This run uses the ASAP7 PDK with modified .lib files. The gates' delay, capacitance and power values were changed, so the results differ from those of the original ASAP7. The other PDK files (.lef, .gds, wire RC) are unchanged.

[src/rtl/sb_tx_packet_serializer_if.sv]
// Purpose : request-side handshake bundle for the sideband TX packet serializer.
// Ports   : i_hdr/i_data (CHUNK_W), i_has_data, i_valid driven by the producer;
//           o_ready returned by the serializer (registered, = buffer empty).
interface sb_tx_packet_serializer_if #(
  parameter int CHUNK_W = 64
);
  logic [CHUNK_W-1:0] i_hdr;
  logic [CHUNK_W-1:0] i_data;
  logic               i_has_data;
  logic               i_valid;
  logic               o_ready;

  modport master (
    output i_hdr, i_data, i_has_data, i_valid,
    input  o_ready
  );

  modport slave (
    input  i_hdr, i_data, i_has_data, i_valid,
    output o_ready
  );
endinterface

[src/rtl/sb_tx_packet_serializer.sv]
// Purpose : one-entry buffered sideband TX serializer, LSB first, with idle gaps after each chunk.
// Latency : accept edge -> buffer full -> first serial bit two cycles after the accepting cycle.
// Backpr. : o_ready low while the one-entry buffer is full; offers are ignored (not overwritten).
// Ports   : i_pll_clk/i_rst (sync, active-high); io = hdr/data/has_data/valid/ready handshake;
//           o_clk_en (high while a packet is in flight), o_txdatasb (serial data),
//           o_busy (not idle or buffer full), o_pkt_done (one-cycle pulse after the last gap cycle).
module sb_tx_packet_serializer #(
  parameter int CHUNK_W    = 64,
  parameter int GAP_CYCLES = 32
) (
  input  logic                      i_pll_clk,
  input  logic                      i_rst,
  sb_tx_packet_serializer_if.slave  io,
  output logic                      o_clk_en,
  output logic                      o_txdatasb,
  output logic                      o_busy,
  output logic                      o_pkt_done
);

  localparam int BIT_W = (CHUNK_W > 1) ? $clog2(CHUNK_W) : 1;
  localparam int GAP_W = (GAP_CYCLES > 1) ? $clog2(GAP_CYCLES) : 1;

  typedef enum logic [2:0] {
    ST_IDLE       = 3'd0,
    ST_SHIFT_HDR  = 3'd1,
    ST_GAP_HDR    = 3'd2,
    ST_SHIFT_DATA = 3'd3,
    ST_GAP_DATA   = 3'd4
  } state_e;

  state_e             state_q, state_d;
  logic [CHUNK_W-1:0] shift_q, shift_d;
  logic [BIT_W-1:0]   bit_cnt_q, bit_cnt_d;
  logic [GAP_W-1:0]   gap_cnt_q, gap_cnt_d;

  // One-entry input buffer.
  logic               buf_full_q, buf_full_d;
  logic [CHUNK_W-1:0] buf_hdr_q, buf_hdr_d;
  logic [CHUNK_W-1:0] buf_data_q, buf_data_d;
  logic               buf_has_data_q, buf_has_data_d;

  // Copy of the in-flight packet's data phase, taken at header load so a new
  // accept into the buffer cannot disturb the packet being transmitted.
  logic [CHUNK_W-1:0] cur_data_q, cur_data_d;
  logic               cur_has_data_q, cur_has_data_d;

  logic               clk_en_q, clk_en_d;
  logic               pkt_done_q, pkt_done_d;

  logic bit_last, gap_last, in_shift, in_gap;
  logic load_hdr, load_data, pkt_end;

  assign bit_last = (bit_cnt_q == BIT_W'(CHUNK_W - 1));
  assign gap_last = (gap_cnt_q == GAP_W'(GAP_CYCLES - 1));
  assign in_shift = (state_q == ST_SHIFT_HDR) || (state_q == ST_SHIFT_DATA);
  assign in_gap   = (state_q == ST_GAP_HDR)   || (state_q == ST_GAP_DATA);

  // State register.
  always_ff @(posedge i_pll_clk) begin
    if (i_rst) begin
      state_q <= ST_IDLE;
    end else begin
      state_q <= state_d;
    end
  end

  // Next-state logic.
  always_comb begin
    state_d   = state_q;
    load_hdr  = 1'b0;
    load_data = 1'b0;
    pkt_end   = 1'b0;
    case (state_q)
      ST_IDLE: begin
        if (buf_full_q) begin
          load_hdr = 1'b1;
          state_d  = ST_SHIFT_HDR;
        end
      end
      ST_SHIFT_HDR: begin
        if (bit_last) state_d = ST_GAP_HDR;
      end
      ST_GAP_HDR: begin
        if (gap_last) begin
          if (cur_has_data_q) begin
            load_data = 1'b1;
            state_d   = ST_SHIFT_DATA;
          end else begin
            pkt_end = 1'b1;
          end
        end
      end
      ST_SHIFT_DATA: begin
        if (bit_last) state_d = ST_GAP_DATA;
      end
      ST_GAP_DATA: begin
        if (gap_last) pkt_end = 1'b1;
      end
      default: state_d = ST_IDLE;
    endcase

    // A waiting packet is chained straight into SHIFT_HDR so o_clk_en never drops.
    if (pkt_end) begin
      if (buf_full_q) begin
        load_hdr = 1'b1;
        state_d  = ST_SHIFT_HDR;
      end else begin
        state_d = ST_IDLE;
      end
    end
  end

  // Datapath next-state: shifter, counters, buffer.
  always_comb begin
    shift_d        = shift_q;
    bit_cnt_d      = bit_cnt_q;
    gap_cnt_d      = gap_cnt_q;
    buf_full_d     = buf_full_q;
    buf_hdr_d      = buf_hdr_q;
    buf_data_d     = buf_data_q;
    buf_has_data_d = buf_has_data_q;
    cur_data_d     = cur_data_q;
    cur_has_data_d = cur_has_data_q;

    // Counters return to 0 on their terminal value, so every state entry sees 0.
    if (in_shift) begin
      shift_d   = shift_q >> 1;
      bit_cnt_d = bit_last ? '0 : bit_cnt_q + BIT_W'(1);
    end
    if (in_gap) begin
      gap_cnt_d = gap_last ? '0 : gap_cnt_q + GAP_W'(1);
    end

    if (load_data) begin
      shift_d = cur_data_q;
    end

    if (load_hdr) begin
      shift_d        = buf_hdr_q;
      cur_data_d     = buf_data_q;
      cur_has_data_d = buf_has_data_q;
      buf_full_d     = 1'b0;
      bit_cnt_d      = '0;
      gap_cnt_d      = '0;
    end

    // Load needs buf_full_q and accept needs !buf_full_q, so they never collide.
    if (io.i_valid && !buf_full_q) begin
      buf_full_d     = 1'b1;
      buf_hdr_d      = io.i_hdr;
      buf_data_d     = io.i_data;
      buf_has_data_d = io.i_has_data;
    end

    clk_en_d   = (state_d != ST_IDLE);
    pkt_done_d = pkt_end;
  end

  always_ff @(posedge i_pll_clk) begin
    if (i_rst) begin
      shift_q        <= '0;
      bit_cnt_q      <= '0;
      gap_cnt_q      <= '0;
      buf_full_q     <= 1'b0;
      buf_hdr_q      <= '0;
      buf_data_q     <= '0;
      buf_has_data_q <= 1'b0;
      cur_data_q     <= '0;
      cur_has_data_q <= 1'b0;
      clk_en_q       <= 1'b0;
      pkt_done_q     <= 1'b0;
    end else begin
      shift_q        <= shift_d;
      bit_cnt_q      <= bit_cnt_d;
      gap_cnt_q      <= gap_cnt_d;
      buf_full_q     <= buf_full_d;
      buf_hdr_q      <= buf_hdr_d;
      buf_data_q     <= buf_data_d;
      buf_has_data_q <= buf_has_data_d;
      cur_data_q     <= cur_data_d;
      cur_has_data_q <= cur_has_data_d;
      clk_en_q       <= clk_en_d;
      pkt_done_q     <= pkt_done_d;
    end
  end

  // Output logic.
  always_comb begin
    o_clk_en   = clk_en_q;
    o_pkt_done = pkt_done_q;
    o_busy     = (state_q != ST_IDLE) || buf_full_q;
    o_txdatasb = 1'b0;
    if (in_shift) o_txdatasb = shift_q[0];
  end

  assign io.o_ready = ~buf_full_q;

endmodule

[src/flat_wrapper.sv]
// flat-port wrapper written by rule: the top's interface ports become plain ports
module sb_tx_packet_serializer_flat 
#(
  parameter int CHUNK_W    = 64,
  parameter int GAP_CYCLES = 32
)
  (i_pll_clk, i_rst, o_clk_en, o_txdatasb, o_busy, o_pkt_done, io_i_hdr, io_i_data, io_i_has_data, io_i_valid, io_o_ready);
  sb_tx_packet_serializer_if #(.CHUNK_W(CHUNK_W)) io_i ();
  input  logic i_pll_clk;
  input  logic i_rst;
  output logic o_clk_en;
  output logic o_txdatasb;
  output logic o_busy;
  output logic o_pkt_done;
  input wire logic [$bits(io_i.i_hdr)-1:0] io_i_hdr;
  input wire logic [$bits(io_i.i_data)-1:0] io_i_data;
  input wire logic [$bits(io_i.i_has_data)-1:0] io_i_has_data;
  input wire logic [$bits(io_i.i_valid)-1:0] io_i_valid;
  output wire logic [$bits(io_i.o_ready)-1:0] io_o_ready;
  assign io_i.i_hdr = io_i_hdr;
  assign io_i.i_data = io_i_data;
  assign io_i.i_has_data = io_i_has_data;
  assign io_i.i_valid = io_i_valid;
  assign io_o_ready = io_i.o_ready;
  sb_tx_packet_serializer #(.CHUNK_W(CHUNK_W), .GAP_CYCLES(GAP_CYCLES)) u_core (.i_pll_clk(i_pll_clk), .i_rst(i_rst), .io(io_i), .o_clk_en(o_clk_en), .o_txdatasb(o_txdatasb), .o_busy(o_busy), .o_pkt_done(o_pkt_done));
endmodule
[config.mk]
export PLATFORM = asap7
export DESIGN_NAME = sb_tx_packet_serializer_flat
export DESIGN_NICKNAME = d
export VERILOG_FILES = /design/src/rtl/sb_tx_packet_serializer_if.sv /design/src/rtl/sb_tx_packet_serializer.sv /design/src/flat_wrapper.sv
export SDC_FILE = /design/constraint.sdc
export NUM_CORES = 1
export LEC_CHECK = 0
export BUFFER_PORTS_ARGS = -buffer_cell BUFx2_ASAP7_75t_R
export CORE_MARGIN = 1.5
export CORE_UTILIZATION = 30
export CORNER = TC
export CTS_BUF_LIST = BUFx8_ASAP7_75t_R BUFx16f_ASAP7_75t_R
export DETAILED_ROUTE_END_ITERATION = 10
export PLACE_DENSITY = 0.48
export SYNTH_ARGS = -nofsm -noshare
export SYNTH_HDL_FRONTEND = slang
export SYNTH_SLANG_ARGS = --single-unit
export TC_NLDM_LIB_FILES = /design/modified/asap7sc7p5t_AO_RVT_TT_nldm_211120.lib /design/modified/asap7sc7p5t_INVBUF_RVT_TT_nldm_220122.lib /design/modified/asap7sc7p5t_OA_RVT_TT_nldm_211120.lib /design/modified/asap7sc7p5t_SIMPLE_RVT_TT_nldm_211120.lib /design/modified/asap7sc7p5t_SEQ_RVT_TT_nldm_220123.lib
export TNS_END_PERCENT = 20
[constraint.sdc]
# times in ps, capacitances in fF
create_clock -name i_pll_clk -period 410 [get_ports i_pll_clk]
set_clock_uncertainty 10 [all_clocks]
set_input_delay 82 -clock i_pll_clk [delete_from_list [all_inputs] [get_ports i_pll_clk]]
set_output_delay 82 -clock i_pll_clk [all_outputs]
set_load 1 [all_outputs]
[asap7_excerpts/config.mk]
# Excerpt of asap7/config.mk
# The design's config.mk overrides what is set with ?=.
export DONT_USE_CELLS          = *x1p*_ASAP7* *xp*_ASAP7*
export DONT_USE_CELLS          += SDF* ICG*
export PLACE_DENSITY ?= 0.60
export MIN_ROUTING_LAYER       ?= M2
export MIN_CLK_ROUTING_LAYER   ?= M4
export MAX_ROUTING_LAYER       ?= M7
[asap7_excerpts/tech.lef]
# Excerpt of asap7/lef/asap7_tech_1x_201209.lef
LAYER M1
  TYPE ROUTING ;
  DIRECTION VERTICAL ;
  PITCH 0.036 ;
  WIDTH 0.018 ;
END M1
LAYER M2
  TYPE ROUTING ;
  DIRECTION HORIZONTAL ;
  WIDTH 0.018 ;
  PITCH 0.045 0.036 ;
END M2
LAYER M3
  TYPE ROUTING ;
  DIRECTION VERTICAL ;
  PITCH 0.036 ;
  WIDTH 0.018 ;
END M3
LAYER M4
  TYPE ROUTING ;
  DIRECTION HORIZONTAL ;
  PITCH 0.048 ;
  WIDTH 0.024 ;
END M4
LAYER M5
  TYPE ROUTING ;
  DIRECTION VERTICAL ;
  PITCH 0.048 ;
  WIDTH 0.024 ;
END M5
LAYER M6
  TYPE ROUTING ;
  DIRECTION HORIZONTAL ;
  PITCH 0.064 ;
  WIDTH 0.032 ;
END M6
LAYER M7
  TYPE ROUTING ;
  DIRECTION VERTICAL ;
  PITCH 0.064 ;
  WIDTH 0.032 ;
  TYPE ROUTING ;
  DIRECTION VERTICAL ;
END M7
# Excerpt of asap7/lef/asap7sc7p5t_28_R_1x_220121a.lef
SITE asap7sc7p5t
  CLASS CORE ;
  SIZE 0.054 BY 0.270 ;
END asap7sc7p5t
[asap7_excerpts/setRC.tcl]
# Excerpt of asap7/setRC.tcl
# kohm/um and fF/um, for estimates until the routed wires are extracted.
set_layer_rc -layer M2 -resistance 4.62311E-02 -capacitance 1.84542E-01
set_layer_rc -layer M3 -resistance 3.63251E-02 -capacitance 1.53955E-01
set_layer_rc -layer M4 -resistance 2.03083E-02 -capacitance 1.89434E-01
set_layer_rc -layer M5 -resistance 1.93005E-02 -capacitance 1.71593E-01
set_layer_rc -layer M6 -resistance 1.18619E-02 -capacitance 1.76146E-01
set_layer_rc -layer M7 -resistance 1.25311E-02 -capacitance 1.47030E-01
set_wire_rc -signal -resistance 3.23151E-02 -capacitance 1.73323E-01
set_wire_rc -clock -resistance 5.13971E-02 -capacitance 1.44549E-01
[asap7_excerpts/modified/cells.lib]
/* modified .lib: these are not the original PDK's values */
/* An excerpt, not the whole library; the values are the modified ones that the flow read. Cells:
   for some kinds of gate, the type with the most instances after synthesis of the first run. Some
   cells of the worst setup path after synthesis of the first run are included. Some of that path's
   arcs have their delay table, with only the index points near the path's slews and loads. Where
   several tables fit an arc's edges, the slowest sets its delay; tables that set no delay on this
   path are left out. Further tables are examples, with their first few index points only. All files
   have the units and conditions of the first. Other cells, attributes and tables are omitted. */
/* /design/modified/asap7sc7p5t_AO_RVT_TT_nldm_211120.lib (modified) */
library (asap7sc7p5t_AO_RVT_TT_nldm_211120) {
  delay_model : table_lookup;
  capacitive_load_unit (1,ff);
  leakage_power_unit : "1pW";
  time_unit : "1ps";
  voltage_unit : "1V";
  input_threshold_pct_fall : 50;
  input_threshold_pct_rise : 50;
  nom_voltage : 0.7;
  output_threshold_pct_fall : 50;
  output_threshold_pct_rise : 50;
  slew_lower_threshold_pct_fall : 10;
  slew_lower_threshold_pct_rise : 10;
  slew_upper_threshold_pct_fall : 90;
  slew_upper_threshold_pct_rise : 90;
  lu_table_template (delay_template_7x7_x1) {
    variable_1 : input_net_transition;
    variable_2 : total_output_net_capacitance;
  }
  cell (AOI221x1_ASAP7_75t_R) {
    area : 0.20412;
    leakage_power () {
      value : 215.079;
    }
    pin (Y) {
      direction : output;
      function : "(!A1 * !B1 * !C) + (!A1 * !B2 * !C) + (!A2 * !B1 * !C) + (!A2 * !B2 * !C)";
      timing () {
        related_pin : "B1";
        timing_sense : negative_unate;
        timing_type : combinational;
        when : "(A1 * !A2 * B2 * !C)";
        cell_rise (delay_template_7x7_x1) {
          index_1 ("10, 20, 40");
          index_2 ("0.72, 1.44");
          values ( \
            "10.5428, 13.6691", \
            "12.3349, 15.4937", \
            "14.8445, 18.6816" \
          );
        }
      }
    }
    pin (A1) {
      direction : input;
      capacitance : 0.652885;
    }
    pin (A2) {
      direction : input;
      capacitance : 0.618242;
    }
    pin (B1) {
      direction : input;
      capacitance : 0.65265;
    }
    pin (B2) {
      direction : input;
      capacitance : 0.622418;
    }
    pin (C) {
      direction : input;
      capacitance : 0.643248;
    }
  }
}
/* /design/modified/asap7sc7p5t_INVBUF_RVT_TT_nldm_220122.lib (modified) */
library (asap7sc7p5t_INVBUF_RVT_TT_nldm_211120) {
  lu_table_template (delay_template_7x7_x1) {
    variable_1 : input_net_transition;
    variable_2 : total_output_net_capacitance;
  }
  power_lut_template (power_template_7x7_x1) {
    variable_1 : input_transition_time;
    variable_2 : total_output_net_capacitance;
  }
  cell (BUFx2_ASAP7_75t_R) {
    area : 0.0729;
    leakage_power () {
      value : 336.972;
    }
    pin (Y) {
      direction : output;
      function : "A";
      internal_power () {
        related_pin : "A";
        rise_power (power_template_7x7_x1) {
          index_1 ("5, 10");
          index_2 ("1.44, 2.88, 5.76");
          values ( \
            "0.149462, 0.156609, 0.163064", \
            "0.146327, 0.152881, 0.16019" \
          );
        }
      }
    }
    pin (A) {
      direction : input;
      capacitance : 0.384681;
    }
  }
  cell (BUFx3_ASAP7_75t_R) {
    area : 0.08748;
    pin (Y) {
      direction : output;
      function : "A";
      timing () {
        related_pin : "A";
        timing_sense : positive_unate;
        timing_type : combinational;
        cell_fall (delay_template_7x7_x1) {
          index_1 ("10, 20");
          index_2 ("2.88, 5.76, 11.52");
          values ( \
            "20.9777, 24.8101, 31.6161", \
            "24.7211, 28.5323, 35.1656" \
          );
        }
      }
    }
    pin (A) {
      direction : input;
      capacitance : 0.453305;
    }
  }
  cell (INVx1_ASAP7_75t_R) {
    area : 0.04374;
    leakage_power () {
      value : 96.1785;
    }
    pin (Y) {
      direction : output;
      function : "!A";
      timing () {
        related_pin : "A";
        timing_sense : negative_unate;
        timing_type : combinational;
        cell_rise (delay_template_7x7_x1) {
          index_1 ("5, 10");
          index_2 ("0.72, 1.44, 2.88");
          values ( \
            "7.59787, 10.8254, 17.1331", \
            "9.5693, 12.7775, 19.0442" \
          );
        }
      }
    }
    pin (A) {
      direction : input;
      capacitance : 0.570334;
    }
  }
}
/* /design/modified/asap7sc7p5t_OA_RVT_TT_nldm_211120.lib (modified) */
library (asap7sc7p5t_OA_RVT_TT_nldm_211120) {
  lu_table_template (delay_template_7x7_x1) {
    variable_1 : input_net_transition;
    variable_2 : total_output_net_capacitance;
  }
  power_lut_template (power_template_7x7_x1) {
    variable_1 : input_transition_time;
    variable_2 : total_output_net_capacitance;
  }
  cell (OA211x2_ASAP7_75t_R) {
    area : 0.11664;
    leakage_power () {
      value : 278.865;
    }
    pin (Y) {
      direction : output;
      function : "(A1 * B * C) + (A2 * B * C)";
      timing () {
        related_pin : "A1";
        timing_sense : positive_unate;
        timing_type : combinational;
        cell_rise (delay_template_7x7_x1) {
          index_1 ("5, 10");
          index_2 ("1.44, 2.88");
          values ( \
            "16.411, 19.0227", \
            "17.29, 19.905" \
          );
        }
      }
      internal_power () {
        related_pin : "C";
        when : "(!A1 * A2 * B)";
        rise_power (power_template_7x7_x1) {
          index_1 ("5, 10, 20");
          index_2 ("1.44, 2.88");
          values ( \
            "0.211643, 0.218595", \
            "0.209426, 0.216535", \
            "0.207848, 0.214411" \
          );
        }
      }
    }
    pin (A1) {
      direction : input;
      capacitance : 0.400235;
    }
    pin (A2) {
      direction : input;
      capacitance : 0.423865;
    }
    pin (B) {
      direction : input;
      capacitance : 0.322926;
    }
    pin (C) {
      direction : input;
      capacitance : 0.331652;
    }
  }
}
/* /design/modified/asap7sc7p5t_SIMPLE_RVT_TT_nldm_211120.lib (modified) */
library (asap7sc7p5t_SIMPLE_RVT_TT_nldm_211120) {
  lu_table_template (delay_template_7x7_x1) {
    variable_1 : input_net_transition;
    variable_2 : total_output_net_capacitance;
  }
  cell (AND2x2_ASAP7_75t_R) {
    area : 0.08748;
    leakage_power () {
      value : 428.388;
    }
    pin (Y) {
      direction : output;
      function : "(A * B)";
      timing () {
        related_pin : "B";
        timing_sense : positive_unate;
        timing_type : combinational;
        cell_fall (delay_template_7x7_x1) {
          index_1 ("10, 20");
          index_2 ("1.44, 2.88");
          values ( \
            "13.0397, 15", \
            "15.3547, 17.3023" \
          );
        }
      }
    }
    pin (A) {
      direction : input;
      capacitance : 0.410827;
    }
    pin (B) {
      direction : input;
      capacitance : 0.447374;
    }
  }
  cell (NAND2x1_ASAP7_75t_R) {
    area : 0.08748;
    leakage_power () {
      value : 125.905;
    }
    pin (Y) {
      direction : output;
      function : "(!A) + (!B)";
      timing () {
        related_pin : "A";
        timing_sense : negative_unate;
        timing_type : combinational;
        cell_rise (delay_template_7x7_x1) {
          index_1 ("5, 10, 20");
          index_2 ("0.72, 1.44");
          values ( \
            "9.23562, 11.8738", \
            "10.7623, 13.4871", \
            "14.0181, 16.6915" \
          );
        }
      }
    }
    pin (A) {
      direction : input;
      capacitance : 0.831754;
    }
    pin (B) {
      direction : input;
      capacitance : 0.831878;
    }
  }
  cell (NOR2x1_ASAP7_75t_R) {
    area : 0.08748;
    leakage_power () {
      value : 127.197;
    }
    pin (Y) {
      direction : output;
      function : "(!A * !B)";
      timing () {
        related_pin : "A";
        timing_sense : negative_unate;
        timing_type : combinational;
        cell_rise (delay_template_7x7_x1) {
          index_1 ("5, 10");
          index_2 ("0.72, 1.44");
          values ( \
            "7.97669, 10.388", \
            "9.26898, 11.6994" \
          );
        }
      }
    }
    pin (A) {
      direction : input;
      capacitance : 0.710966;
    }
    pin (B) {
      direction : input;
      capacitance : 0.722198;
    }
  }
  cell (OR3x1_ASAP7_75t_R) {
    area : 0.08748;
    leakage_power () {
      value : 257.833;
    }
    pin (Y) {
      direction : output;
      function : "(A) + (B) + (C)";
      timing () {
        related_pin : "A";
        timing_sense : positive_unate;
        timing_type : combinational;
        cell_fall (delay_template_7x7_x1) {
          index_1 ("10, 20");
          index_2 ("0.72, 1.44");
          values ( \
            "28.3927, 32.2042", \
            "31.4353, 35.2375" \
          );
        }
      }
      timing () {
        related_pin : "B";
        timing_sense : positive_unate;
        timing_type : combinational;
        cell_fall (delay_template_7x7_x1) {
          index_1 ("5, 10");
          index_2 ("0.72, 1.44");
          values ( \
            "29.076, 32.891", \
            "30.2848, 34.0856" \
          );
        }
      }
    }
    pin (A) {
      direction : input;
      capacitance : 0.561934;
    }
    pin (B) {
      direction : input;
      capacitance : 0.525409;
    }
    pin (C) {
      direction : input;
      capacitance : 0.525681;
    }
  }
  cell (OR5x1_ASAP7_75t_R) {
    area : 0.11664;
    pin (Y) {
      direction : output;
      function : "(A) + (B) + (C) + (D) + (E)";
      timing () {
        related_pin : "E";
        timing_sense : positive_unate;
        timing_type : combinational;
        cell_fall (delay_template_7x7_x1) {
          index_1 ("20, 40");
          index_2 ("0.72, 1.44, 2.88");
          values ( \
            "51.3197, 56.1174, 63.834", \
            "54.7441, 59.5563, 67.2621" \
          );
        }
      }
    }
    pin (A) {
      direction : input;
      capacitance : 0.490828;
    }
    pin (B) {
      direction : input;
      capacitance : 0.446184;
    }
    pin (C) {
      direction : input;
      capacitance : 0.444606;
    }
    pin (D) {
      direction : input;
      capacitance : 0.445204;
    }
    pin (E) {
      direction : input;
      capacitance : 0.480647;
    }
  }
  cell (XNOR2x2_ASAP7_75t_R) {
    area : 0.16038;
    leakage_power () {
      value : 657.573;
    }
    pin (Y) {
      direction : output;
      function : "(A * B) + (!A * !B)";
      timing () {
        related_pin : "A";
        timing_sense : positive_unate;
        timing_type : combinational;
        when : "B";
        cell_rise (delay_template_7x7_x1) {
          index_1 ("5, 10");
          index_2 ("1.44, 2.88, 5.76");
          values ( \
            "24.5785, 28.7265, 35.8499", \
            "25.8744, 30.0219, 37.1467" \
          );
        }
      }
    }
    pin (A) {
      direction : input;
      capacitance : 0.797577;
    }
    pin (B) {
      direction : input;
      capacitance : 0.771085;
    }
  }
}
/* /design/modified/asap7sc7p5t_SEQ_RVT_TT_nldm_220123.lib (modified) */
library (asap7sc7p5t_SEQ_RVT_TT_nldm_220123) {
  lu_table_template (delay_template_7x7) {
    variable_1 : input_net_transition;
    variable_2 : total_output_net_capacitance;
  }
  power_lut_template (passive_power_template_7x1) {
    variable_1 : input_transition_time;
  }
  cell (DFFHQNx1_ASAP7_75t_R) {
    area : 0.2916;
    leakage_power () {
      value : 650.156;
    }
    pin (QN) {
      direction : output;
      function : "IQN";
      timing () {
        related_pin : "CLK";
        timing_sense : non_unate;
        timing_type : rising_edge;
        cell_fall (delay_template_7x7) {
          index_1 ("5, 10, 20");
          index_2 ("1.44, 2.88");
          values ( \
            "57.7172, 67.1972", \
            "59.6978, 69.1787", \
            "63.4289, 72.9079" \
          );
        }
      }
    }
    pin (CLK) {
      direction : input;
      capacitance : 0.379789;
      internal_power () {
        when : "(!D * !QN)";
        fall_power (passive_power_template_7x1) {
          index_1 ("5, 10");
          values ( \
            "0.659913, 0.655966" \
          );
        }
      }
    }
    pin (D) {
      direction : input;
      capacitance : 0.447058;
    }
    ff (IQN,IQNN) {
      clocked_on : "CLK";
      next_state : "!D";
    }
  }
}
# results with the modified .lib
# After elaboration in Yosys (flattened, before gate mapping)
# Index checks and enable logic that the tools add are counted.
# word_totals
register_bits,275
input_bits,132
output_inout_bits,5
wordCells,59
# classes
muxes,27
add_sub_neg,2
reduce_logical,11
n_eq_ne,6
bitwise_logic,1
# op_table
op,n
$mux 64,3
$mux 3,6
$pmux 3 s5,1
$mux 1,14
$reduce_bool 3->1,3
$add 6x1->6 const B,1
$eq 3x2->1 const B,2
$eq 6x6->1 const B,1
$mux 6,1
$add 5x1->5 const B,1
$eq 5x5->1 const B,1
$mux 5,1
$eq 3x1->1 const B,1
$eq 3x3->1 const B,1
$logic_not 3->1,1
$logic_or 1x1->1,3
$pmux 1 s2,1
$reduce_bool 2->1,1
$reduce_or 2->1,1
$logic_and 1x1->1,1
$logic_not 1->1,1
$not 1->1,1

# Longest topological paths before layout
# Gate-level depths: netlist of the first run.
# logic_depth
depth_word,6
depth_mapped,9
ltp_nobuf,5

# Least setup slack after synthesis of the first run
# Ideal clock, no wire load.
# synth_path
kind,flip-flop to flip-flop
start,register u_core.gap_cnt_q[3]
end,register u_core.shift_q[46]
arrival_ps,265.2
synth_period_minus_slack_ps,298.9
setup_ps,23.7
required_ps,376.3
stages_incl_launch_ff,9
setup_slack_ps,111.1
cell_sequence,DFFHQNx1 > OR5x1 > BUFx3 > OR3x1 > BUFx6f > BUFx6f > AND2x2 > OR3x1 > AOI221x1
# synth_via
elab_chain_cells,5
# synth_rtl
item,line_no,rtl
from (decl),sb_tx_packet_serializer.sv:34,"logic [GAP_W-1:0] gap_cnt_q, gap_cnt_d;"
from (signal assigned),sb_tx_packet_serializer.sv:175,gap_cnt_q <= gap_cnt_d;
$eq 5x5->1 *,sb_tx_packet_serializer.sv:54,assign gap_last = (gap_cnt_q == GAP_W'(GAP_CYCLES - 1));
"$mux 1, on equally long branches","sb_tx_packet_serializer.sv:97, sb_tx_packet_serializer.sv:84",
$pmux 1 s2 or $mux 1 (tied branches),sb_tx_packet_serializer.sv:73,case (state_q)
$mux 1 or $mux 64 (tied branches),"sb_tx_packet_serializer.sv:103, sb_tx_packet_serializer.sv:134",
$reduce_bool 3->1 (no source line) or $mux 64 (tied branches),n/a,
to (signal assigned),sb_tx_packet_serializer.sv:173,shift_q <= shift_d;
to (decl),sb_tx_packet_serializer.sv:32,"logic [CHUNK_W-1:0] shift_q, shift_d;"
# Every way passes the cells marked *; elsewhere a longest branch is shown, timed or not.
# A chain may end at the register's enable or synchronous reset.

# Worst setup path after layout of the first run
# layout_path
start,register u_core.state_q[0]
end,output port o_txdatasb
# layout_via
elab_chain_cells,3
# layout_rtl
item,line_no,rtl
from (decl),sb_tx_packet_serializer.sv:31,"state_e state_q, state_d;"
from (signal assigned),sb_tx_packet_serializer.sv:63,state_q <= state_d;
$eq 3x1->1 or $eq 3x2->1 (tied branches),sb_tx_packet_serializer.sv:55,assign in_shift = (state_q == ST_SHIFT_HDR) || (state_q == ST_SHIFT_DATA);
$logic_or 1x1->1 *,sb_tx_packet_serializer.sv:55,
$mux 1 *,sb_tx_packet_serializer.sv:193,if (in_shift) o_txdatasb = shift_q[0];
to (decl),flat_wrapper.sv:12,output logic o_txdatasb;
# Marks and branches as above.

# Use of the excerpt's cells after synthesis of the first run
# synth_cell_usage
cell,n,total_area_um2
BUFx2,294,21.433
DFFHQNx1,275,80.190
NAND2x1,204,17.846
OA211x2,195,22.745
INVx1,140,6.124
AND2x2,134,11.722
OR3x1,68,5.949
AOI221x1,64,13.064
BUFx3,15,1.312
NOR2x1,7,0.612
XNOR2x2,4,0.642
OR5x1,2,0.233
other types (15),122,15.776
all cells,1524,197.646

# Worst setup path after synthesis of the first run, arc by arc
# Ideal clock, no wire load.
# synth_launch
kind,flip-flop to flip-flop
launch_clk_at_ps,0.0
# synth_path_arcs
cell,arc,edge_in_out,in_slew_ps,fanout,load_cap_fF,cell_delay_ps
DFFHQNx1,CLK to QN,rise to fall,0.0,4,2.35,61.7
OR5x1,E to Y,fall to fall,35.7,1,0.45,52.2
BUFx3,A to Y,fall to fall,15.1,7,4.45,25.0
OR3x1,A to Y,fall to fall,15.0,2,1.25,32.7
BUFx6f,A to Y,fall to fall,16.5,10,6.57,23.2
BUFx6f,A to Y,fall to fall,12.5,10,4.47,20.2
AND2x2,B to Y,fall to fall,10.0,1,0.53,11.8
OR3x1,B to Y,fall to fall,4.6,1,0.65,28.6
AOI221x1,B1 to Y,fall to rise,12.3,1,0.45,9.8
# synth_path_end
arrival_ps,265.2
required_ps,376.3
setup_slack_ps,111.1

# results with the modified .lib
==> results.ini, run 1 <==
[timing]
fin_setup_tns_ps=0
slew_headroom_pct=22.5
rsz0062_at_grt=false
drv_slew=0
post-route-min-period_ps=375
fmax_mhz=2660
tightest_slew_ps=248
timing.final.ws_setup_ps=34.5
setup_viol=0
hold_viol_final=0
finalCritPeriodShare_pct=91.6

[detailed_routing]
drc=0
avgRoutedWirePerCell_um=2.26
via_per_inst=6.91
wl_m4_um=203
wl_m3_um=1690
drt-initial-drc-count=308
ant_nets=0
drtPass1Iterations=4
wl_m2_um=1840
highest_layer=M5
drt_wl_total_um=3870
num_vias=11800

[pwr]
p_leak_nw=420
comb_power_share_pct=16.3
power.switching_uw=443
p_int_mw=1.52
ir_drop_mv=2.69
power_density_nw_per_um2=9490
power_mw=1.96
p_seq_share_pct=55.3
swShare_pct=22.6
pwr-share-clk_pct=28.5

[hold_path]
hold_depth=2
hold_path.class=primary input to register
min-delay-start=io_i_data[60]
worstHoldEndpoint=u_core.buf_data_q[60]

[synthesis]
synth-seq-cells=275
synth_area_leaders=DFFHQNx1 (41%), OA211x2 (12%), BUFx2 (11%), NAND2x1 (9.0%), AOI221x1 (6.6%)
synth_fp_nets=1656
syn_area_per_cell_um2=0.130
synth_top_area_share_pct=40.6
yosysTopAreaCell=DFFHQNx1
synthCells=1524
synth_warnings=1
synth.yosys.seq_area_share_pct=40.6
synth_area_um2=198
synth.distinct_cells=27

[critical_path]
critPathTopFamily=flip-flops
crit_slowest_cell=DFFHQNx1
arrival_ps=284
cp-start-kind=register
rrSetupSlack_ps=57
worstPathCellList=INVx1 > NAND2x1 > NOR2x1 > BUFx2
cp_num_cells=4
crit_path_end_kind=output port
required_ps=318
cp_max_fo=11
cp_num_buf_inv=2
criticalPathCategory=register to output port
reg2reg_depth=6
reg2reg_from=u_core.gap_cnt_q[3]
rr_endpoint=u_core.o_clk_en
critical-path-max-stage-delay_ps=98

[run_status]
status=finished clean

[clocking]
root_buffer=BUFx8
cts_sinks=275
cts_tree=done
path_clk_slew_ps=14
numCtsBuffers=20
clk-insertion-delay-late_ps=85
htree_levels=1
cts_max_path_buffers=3

[die]
initial_core_util_pct=30.4
io_pins=137
core_area_um2=651
die_height_um=28.7
die_width_um=28.7
dieArea_um2=822
rows=94

[placed_design]
post-place-ws_ps=63.8
dpl.hpwl_um=2400
port_buffers=136
place.gp.congestion=0.526

[global_route]
grt_pass1_vias=10700
track_usage_pct=5.47
grt_max_degree=103
grt-ovfl-total=0
grt_pass1_wl_um=5970

[cells_and_area]
diodes=0
synthToLayoutAreaGrowth_pct=4.52
fin_nets=1597
drive_gt1_share_pct=42.2

[run]
drv_cap=0

kinds of logic after synthesis:
family | Yosys count | synth area share (%)
AO/OA/AOI/OAI | 342 | 23.9
XOR/XNOR | 6 | 0.487
buffers and inverters | 462 | 15.6
flip-flops | 275 | 40.6
AND/OR/NAND/NOR | 439 | 19.5
synth_stat cells:
cell and count:
AND4x1 2, OAI21x1 4, OR4x1 2, XNOR2x2 4, AO32x1 1, OAI22x1 1, NOR3x1 1, DFFHQNx1 275
OR2x2 8, AO21x1 5, AOI21x1 3, OA211x2 195, AOI221x1 64, OA21x2 5, XOR2x2 2, NAND2x1 204
AOI22x1 64, NOR2x1 7, OR5x1 2, INVx1 140, BUFx4f 1, AND3x1 11, BUFx3 15, OR3x1 68
BUFx2 294, AND2x2 134, BUFx6f 12
cell usage in the layout, fill, tap and decap left out:
cell type	count
NOR2x1	7
INVx1	142
AOI22x1	64
AND3x1	11
OR3x1	68
INVx4	1
OAI22x1	1
INVx2	3
AOI21x1	3
AND4x1	2
NOR3x1	1
INVx5	1
BUFx2	218
OR5x1	2
OA21x2	5
OR2x2	8
OA211x2	195
AOI221x1	64
AO21x1	3
XNOR2x2	4
AND2x2	134
INVx3	4
OAI21x1	4
BUFx6f	23
AO32x1	1
OR4x1	2
BUFx16f	18
DFFHQNx1	275
NAND2x1	204
BUFx8	5
AO21x2	2
XOR2x2	2
metal layers:
| metal | global-route usage [%] | vias up |
|---|---|---|
| M4 | 1.37 | 106 |
| M3 | 9.87 | 389 |
| M6 | 0 | 0 |
| M2 | 14.2 | 6509 |
| M5 | 1.39 | 0 |
| M7 | 0 | - |
| M1 | - | 4828 |
state kept, by name (all words and copies together), names as in the netlist, 3 cells and up:
signal / count
u_core.state_q: 3
u_core.cur_data_q: 64
u_core.gap_cnt_q: 5
u_core.bit_cnt_q: 6
u_core.buf_data_q: 64
u_core.shift_q: 64
u_core.buf_hdr_q: 64
area by class of cell:
type | instances | area, um2
multi-input cells | 787 | 86.8
clock buffers | 23 | 6.65
inverters | 140 | 6.17
fillers | 3030 | 444
well taps | 236 | 6.88
repair buffers | 241 | 19.2
clock inverters | 11 | 0.700
flip-flops and latches | 275 | 80.2
worst max path at each step:
stage | start | endpoint | slack [ps]
2_1_floorplan | u_core.gap_cnt_q[3] | u_core.shift_q[46] | 111
3_3_place_gp | u_core.gap_cnt_q[3] | u_core.o_clk_en | 67
4_1_cts | u_core.state_q[0] | o_txdatasb | 29
3_5_place_dp | u_core.gap_cnt_q[1] | u_core.o_clk_en | 64
5_1_grt | u_core.state_q[0] | o_txdatasb | 20
6_report | u_core.state_q[0] | o_txdatasb | 35
power by group through the flow:
stage                     Combinational, mW  Sequential, mW  Clock (mW)
after floorplan                       0.309            1.10           0
after global placement                0.307            1.11           0
after detailed placement              0.309            1.11           0
after CTS                             0.312            1.08       0.573
after global routing                  0.341            1.09       0.598
final                                 0.319            1.08       0.558
per-stage QoR:
step                cells  util [%]  hold WS [ps]  cell area (um2)
global route         1713      31.7       0.00884              207
finish               1713      31.7          5.58              207
floorplan            1524         -          45.2              198
CTS                  1641      30.9        0.0219              201
detailed placement   1597      29.7          47.0              193
global placement     1597      29.7          47.6              193
repair_timing:
action / in CTS / in global routing
hold buffers: 10 / 72
resized for setup: 0 / 0
setup buffers: 0 / 0
hold endpoints to repair: 10 / 72
No activity file was read; power rests on OpenSTA's default activity.
==> inputs of run 2 (changes only) <==
--- a/config.mk
+++ b/config.mk
@@ -5,6 +5,7 @@
 export SDC_FILE = /design/constraint.sdc
 export NUM_CORES = 1
 export LEC_CHECK = 0
+export ABC_AREA = 1
 export BUFFER_PORTS_ARGS = -buffer_cell BUFx2_ASAP7_75t_R
 export CORE_MARGIN = 1.5
 export CORE_UTILIZATION = 30
# results with the modified .lib
==> results.ini, run 2 <==
[cells_and_area]
mostFrequentLayoutCell=DFFHQNx1
mostFrequentLayoutCells=DFFHQNx1 (275), BUFx2 (238), OAI21x1 (219), INVx1 (137), OA21x2 (114)
diodes=0  ; unchanged
fillers=3119  ; +2.9%
fin_nets=1720  ; +7.7%
drive_gt1_share_pct=37.6  ; -4.5 points
regArea_um2=80.2  ; unchanged
multi_input_area_um2=96.3  ; +11%
final_core_util_pct=33.8  ; +2.1 points
synthToLayoutAreaGrowth_pct=10.9

[clocking]
ctsResizeCount=0  ; unchanged
path_clk_slew_ps=13  ; about the same
numCtsBuffers=21  ; +5.0%
htree_levels=1  ; unchanged
clk-insertion-delay-late_ps=85  ; about the same
cts_max_path_buffers=3  ; unchanged
cts_tree=done
cts_sinks=275  ; unchanged
root_buffer=BUFx8

[synthesis]
synth.yosys.seq_area_share_pct=40.4  ; -0.14 points
synth_most_common_cell=DFFHQNx1
synth_area_um2=198  ; +0.35%
yosysTopAreaCell=DFFHQNx1
synthCells=1491  ; -2.2%
synth_fp_nets=1623  ; -2.0%
synth_area_leaders=DFFHQNx1 (40%), OAI21x1 (13%), BUFx2 (6.3%), OA21x2 (5.9%), AOI211x1 (5.3%)
syn_area_per_cell_um2=0.133  ; +2.6%
synth_top_area_share_pct=40.4  ; -0.14 points
synth_warnings=1  ; unchanged
synth_top_flop_cell=DFFHQNx1
synthArstFlopShare_pct=0  ; unchanged
synth-seq-cells=275  ; unchanged
synth.distinct_cells=23  ; -15%
ys_top_cells_by_count=DFFHQNx1 (275), OAI21x1 (219), BUFx2 (172)

[timing]
hold_viol_final=0  ; unchanged
drv_slew=0  ; unchanged
post-route-min-period_ps=344  ; -31.8 ps
setup_viol=0  ; unchanged
fmax_mhz=2910  ; +9.3%
slew_headroom_pct=45.6  ; +23 points
fin_setup_tns_ps=0  ; unchanged
finalCritPeriodShare_pct=83.8  ; -7.8 points
rsz0062_at_grt=false
tightest_slew_ps=174  ; -74.1 ps

[pwr]
power.switching_uw=550  ; +24%
pwr-share-clk_pct=26.7  ; -1.8 points
power_density_nw_per_um2=10100  ; +6.5%
ir_drop_mv=3.07  ; +14%
p_leak_nw=426  ; +1.3%
p_int_mw=1.67  ; +10%
swShare_pct=24.7  ; +2.1 points
p_seq_share_pct=50.9  ; -4.4 points
comb_power_share_pct=22.4  ; +6.1 points

[detailed_routing]
drt-initial-drc-count=257  ; -17%
drc=0  ; unchanged
drt_wl_total_um=4390  ; +13%
num_vias=12700  ; +7.7%
avgRoutedWirePerCell_um=2.39  ; +5.8%
drtPass1Iterations=3  ; -1
via_per_inst=6.93  ; +0.34%
ant_nets=0  ; unchanged

[placed_design]
place.gp.congestion=0.546  ; +3.7%
dpl.hpwl_um=2850  ; +19%
port_buffers=136  ; unchanged

[hold_path]
hold_path.class=primary input to register
min-delay-start=io_i_data[34]
hold_depth=2  ; unchanged
worstHoldEndpoint=u_core.buf_data_q[34]

[global_route]
grt-ovfl-total=0  ; unchanged
grt_max_degree=89  ; -14%
track_usage_pct=6.31  ; +0.84 points
grt_pass1_wl_um=6760  ; +13%
grt_pass1_vias=11900  ; +11%

[run_status]
status=finished clean

[critical_path]
arrival_ps=402  ; +118 ps
required_ps=468  ; +150 ps
criticalPathCategory=register to register
cp_max_fo=88  ; +77
reg2reg_depth=7  ; +1
rrSetupSlack_ps=66  ; +10 ps
crit_path_end_kind=register
rr_endpoint=u_core.bit_cnt_q[5]
reg2reg_from=u_core.gap_cnt_q[3]
cp-start-kind=register

[die]
io_pins=137  ; unchanged
dieArea_um2=824  ; +0.31%
rows=94  ; unchanged
die_height_um=28.7  ; +0.16%
die_width_um=28.7  ; +0.16%
initial_core_util_pct=30.5  ; +0.11 points
core_area_um2=651  ; unchanged

[run]
drv_cap=0  ; unchanged

[run 2: cell count changes after synthesis, sizes merged, moves of 60 or more]
cell    before  now
AOI21        3   77
AOI211       0   60
AOI221      64    0
BUF        322  198
NAND2      204  113
OA21         5  114
OA211      195   76
OAI21        4  219
OR3         68    1
[run 2: power groups by stage]
stage | sequential [mW] | clock (mW) | combinational [mW]
floorplan | 1.15 | 0 | 0.449
global placement | 1.16 | 0 | 0.487
detailed placement | 1.16 | 0 | 0.488
CTS | 1.13 | 0.607 | 0.501
global route | 1.14 | 0.631 | 0.533
finish | 1.13 | 0.594 | 0.499
[run 2: cells by family after synthesis]
kind of cell / share of synthesized area (%)
AO/OA/AOI/OAI: 36.0
buffers and inverters: 11.0
flip-flops: 40.4
AND/OR/NAND/NOR: 12.5
[run 2: what timing repair did]
| item | in CTS | in global routing |
|---|---|---|
| setup buffers | 0 | 0 |
| endpoints found under the hold margin | 79 | 24 |
| hold buffers | 79 | 24 |
[run 2: layer usage]
metal / GRT usage (%) / routed length, um / vias up
M1: - / - / 5123
M2: 16.6 / 2080 / 7105
M3: 11.5 / 1940 / 394
M4: 1.39 / 221 / 117
M5: 1.38 / 150 / 0
M6: 0 / 0 / 0
M7: 0 / 0 / -
[run 2: how the worst max path moves through the flow]
stage | start | endpoint | slack (ps)
after floorplan | u_core.state_q[1] | u_core.shift_q[13] | 149
after global placement | u_core.gap_cnt_q[3] | u_core.bit_cnt_q[1] | 55
after detailed placement | u_core.gap_cnt_q[3] | u_core.bit_cnt_q[5] | 54
after CTS | u_core.gap_cnt_q[3] | u_core.bit_cnt_q[1] | 58
after global routing | u_core.gap_cnt_q[3] | u_core.bit_cnt_q[5] | 50
final | u_core.gap_cnt_q[3] | u_core.bit_cnt_q[5] | 66
[run 2: layout make-up]
cell class / count / area share (%)
timing repair buffer: 272 / 10.1
clock buffer: 28 / 3.42
inverter: 140 / 2.86
sequential: 275 / 36.4
tap: 236 / 3.13
clock inverter: 9 / 0.285
multi-input combinational: 878 / 43.8
[run 2: through the flow]
stage / area, um2 / hold slack, ps / instances / total power, mW / worst slack [ps]
3_5_place_dp: 204 / 46.5 / 1698 / 1.65 / 54.4
3_3_place_gp: 204 / 47.0 / 1698 / 1.65 / 55.4
6_report: 220 / 6.73 / 1838 / 2.22 / 66.3
4_1_cts: 218 / 0.00721 / 1814 / 2.24 / 57.9
5_1_grt: 220 / 0.0541 / 1838 / 2.30 / 49.8
2_1_floorplan: 198 / 44.1 / 1491 / 1.60 / 149
[run 2: worst max-delay path: stages, from the launching register on]
cell,delay [ps]
DFFHQNx1,74
NOR3x1,24
NAND2x1,38
NOR2x1,29
OAI21x1,19
BUFx6f,47
NAND2x1,53
AOI211x1,16
==> inputs of run 3 (changes only) <==
==> constraint.sdc (replaced) <==
# times in ps, capacitances in fF
create_clock -name i_pll_clk -period 320 [get_ports i_pll_clk]
set_clock_uncertainty 10 [all_clocks]
set_input_delay 64 -clock i_pll_clk [delete_from_list [all_inputs] [get_ports i_pll_clk]]
set_output_delay 64 -clock i_pll_clk [all_outputs]
set_load 1 [all_outputs]
# results with the modified .lib
==> results.ini, run 3 (synthesis results as in run 2) <==
[pwr]
p_seq_share_pct=50.2  ; -0.7 points
p_int_mw=2.17  ; +29%
comb_power_share_pct=23.2  ; +0.8 points
power.switching_uw=715  ; +30%
pwr-share-clk_pct=26.5  ; -0.2 points
power_density_nw_per_um2=12400  ; +23%
ir_drop_mv=3.51  ; +14%
p_leak_nw=459  ; +7.7%
swShare_pct=24.8  ; +0.11 points

[critical_path]
criticalPathCategory=register to output port
critical-path-max-stage-delay_ps=68  ; -6 ps
rrSetupSlack_ps=29  ; -37 ps
crit_slowest_cell=DFFHQNx2
worstPathCellList=BUFx6f > AND3x1 > NAND2x1 > BUFx2
arrival_ps=229  ; -173 ps
required_ps=246  ; -222 ps
cp-start-kind=register
cp_num_buf_inv=2  ; +1
crit_path_end_kind=output port
cp_max_fo=6  ; -93%
critPathTopFamily=flip-flops

[detailed_routing]
wl_m4_um=245  ; +11%
wl_m3_um=2030  ; +4.4%
avgRoutedWirePerCell_um=2.26  ; -5.2%
drt_wl_total_um=4520  ; +2.8%
drtPass1Iterations=3  ; unchanged
wl_m2_um=2120  ; +1.8%
num_vias=13500  ; +5.9%
drt-initial-drc-count=283  ; +10%
highest_layer=M5
drc=0  ; unchanged
ant_nets=0  ; unchanged
via_per_inst=6.76  ; -2.4%

[timing]
tightest_slew_ps=140  ; -33.8 ps
slew_headroom_pct=56.2  ; +11 points
drv_slew=0  ; unchanged
fmax_mhz=3300
finalCritPeriodShare_pct=94.7
fin_setup_tns_ps=0  ; unchanged
post-route-min-period_ps=303
setup_viol=0  ; unchanged
hold_viol_final=0  ; unchanged
rsz0062_at_grt=false

[clocking]
cts_sinks=275  ; unchanged
clk-insertion-delay-late_ps=85  ; about the same
cts_max_path_buffers=3  ; unchanged
path_clk_slew_ps=14  ; about the same
numCtsBuffers=20  ; -4.8%
root_buffer=BUFx8
cts_tree=done
htree_levels=1  ; unchanged

[placed_design]
dpl_cell_area_um2=206  ; +0.71%
port_buffers=136  ; unchanged
dpl.hpwl_um=2930  ; +2.8%
place.gp.congestion=0.542  ; -0.62%

[cells_and_area]
synthToLayoutAreaGrowth_pct=17.1
fin_nets=1877  ; +9.1%
diodes=0  ; unchanged
mostFrequentLayoutCells=BUFx2 (385), DFFHQNx1 (274), OAI21x1 (219), INVx1 (139), OA21x2 (114)
mostFrequentLayoutCell=BUFx2
design_area_um2=232  ; +5.6%
drive_gt1_share_pct=43.1  ; +5.5 points

[global_route]
grt_max_degree=68  ; -24%
grt_pass1_vias=12700  ; +6.4%
track_usage_pct=6.47  ; +0.16 points
grt-ovfl-total=0  ; unchanged
grt_pass1_wl_um=6950  ; +2.9%

[die]
initial_core_util_pct=30.5  ; unchanged
rows=94  ; unchanged
die_height_um=28.7  ; unchanged
die_width_um=28.7  ; unchanged
core_area_um2=651  ; unchanged
io_pins=137  ; unchanged
dieArea_um2=824  ; unchanged

[run_status]
status=finished clean

[run]
drv_cap=0  ; unchanged

[hold_path]
hold_path.class=primary input to register

## run 3: cell count changes in the layout (fill, tap and decap cells not counted), sizes merged
cell  delta
INV      +1
BUF    +156
## run 3: layout make-up
class	instances	area, um2
Clock buffer	26	7.46
Clock inverter	10	0.627
Fill cell	3223	419
Inverter	140	6.30
Multi-Input combinational cell	878	96.3
Sequential cell	275	80.2
Tap cell	236	6.88
Timing Repair Buffer	430	34.6
## run 3: power groups by stage
stage	Sequential (mW)	Combinational (mW)	Clock, mW
2_1_floorplan	1.47	0.576	0
4_1_cts	1.45	0.674	0.779
5_1_grt	1.45	0.714	0.810
3_5_place_dp	1.48	0.631	0
6_report	1.45	0.670	0.765
3_3_place_gp	1.48	0.627	0
## run 3: worst reg2reg max path: cells and delay by family, from the launching register on
family                 cells  stage delay [ps]
buffers and inverters      2               63
AOI/OAI and AO/OA          3               49
DFF                        1               71
and+or+nand+nor            4               79
## run 3: stage by stage
step / cells / hold WS, ps / util, % / total power, mW / setup slack [ps]
6_report: 1995 / 4.61 / 35.7 / 2.88 / 17.0
3_5_place_dp: 1708 / 45.9 / 31.6 / 2.11 / 33.8
5_1_grt: 1995 / 0.00275 / 35.7 / 2.98 / 2.07
3_3_place_gp: 1708 / 46.8 / 31.6 / 2.11 / 38.8
2_1_floorplan: 1491 / 44.1 / - / 2.05 / 59.3
4_1_cts: 1982 / 0.0354 / 35.5 / 2.90 / 2.13
## run 3: metal layers
metal  up-vias  global-route usage (%)
M2        7505                    17.0
M4          99                    1.23
M6           0                       0
M1        5437                       -
M5           0                    1.41
M7           -                       0
M3         453                    12.0
## run 3: path summary, 6_finish.rpt
check	start	endpoint	cells after the start
min reg2reg	u_core.buf_data_q[13]	u_core.cur_data_q[13]	1
min	io_i_data[46]	u_core.buf_data_q[46]	3
max	u_core.state_q[0]	o_busy	4
max reg2reg	u_core.state_q[0]	u_core.bit_cnt_q[5]	9
## run 3: repair_timing
action / CTS / global route
endpoints found under the hold margin: 129 / 12
endpoints found under the setup margin: 1 / 1
resized for setup: 1 / 1
setup buffers: 0 / 1
hold buffers: 238 / 12
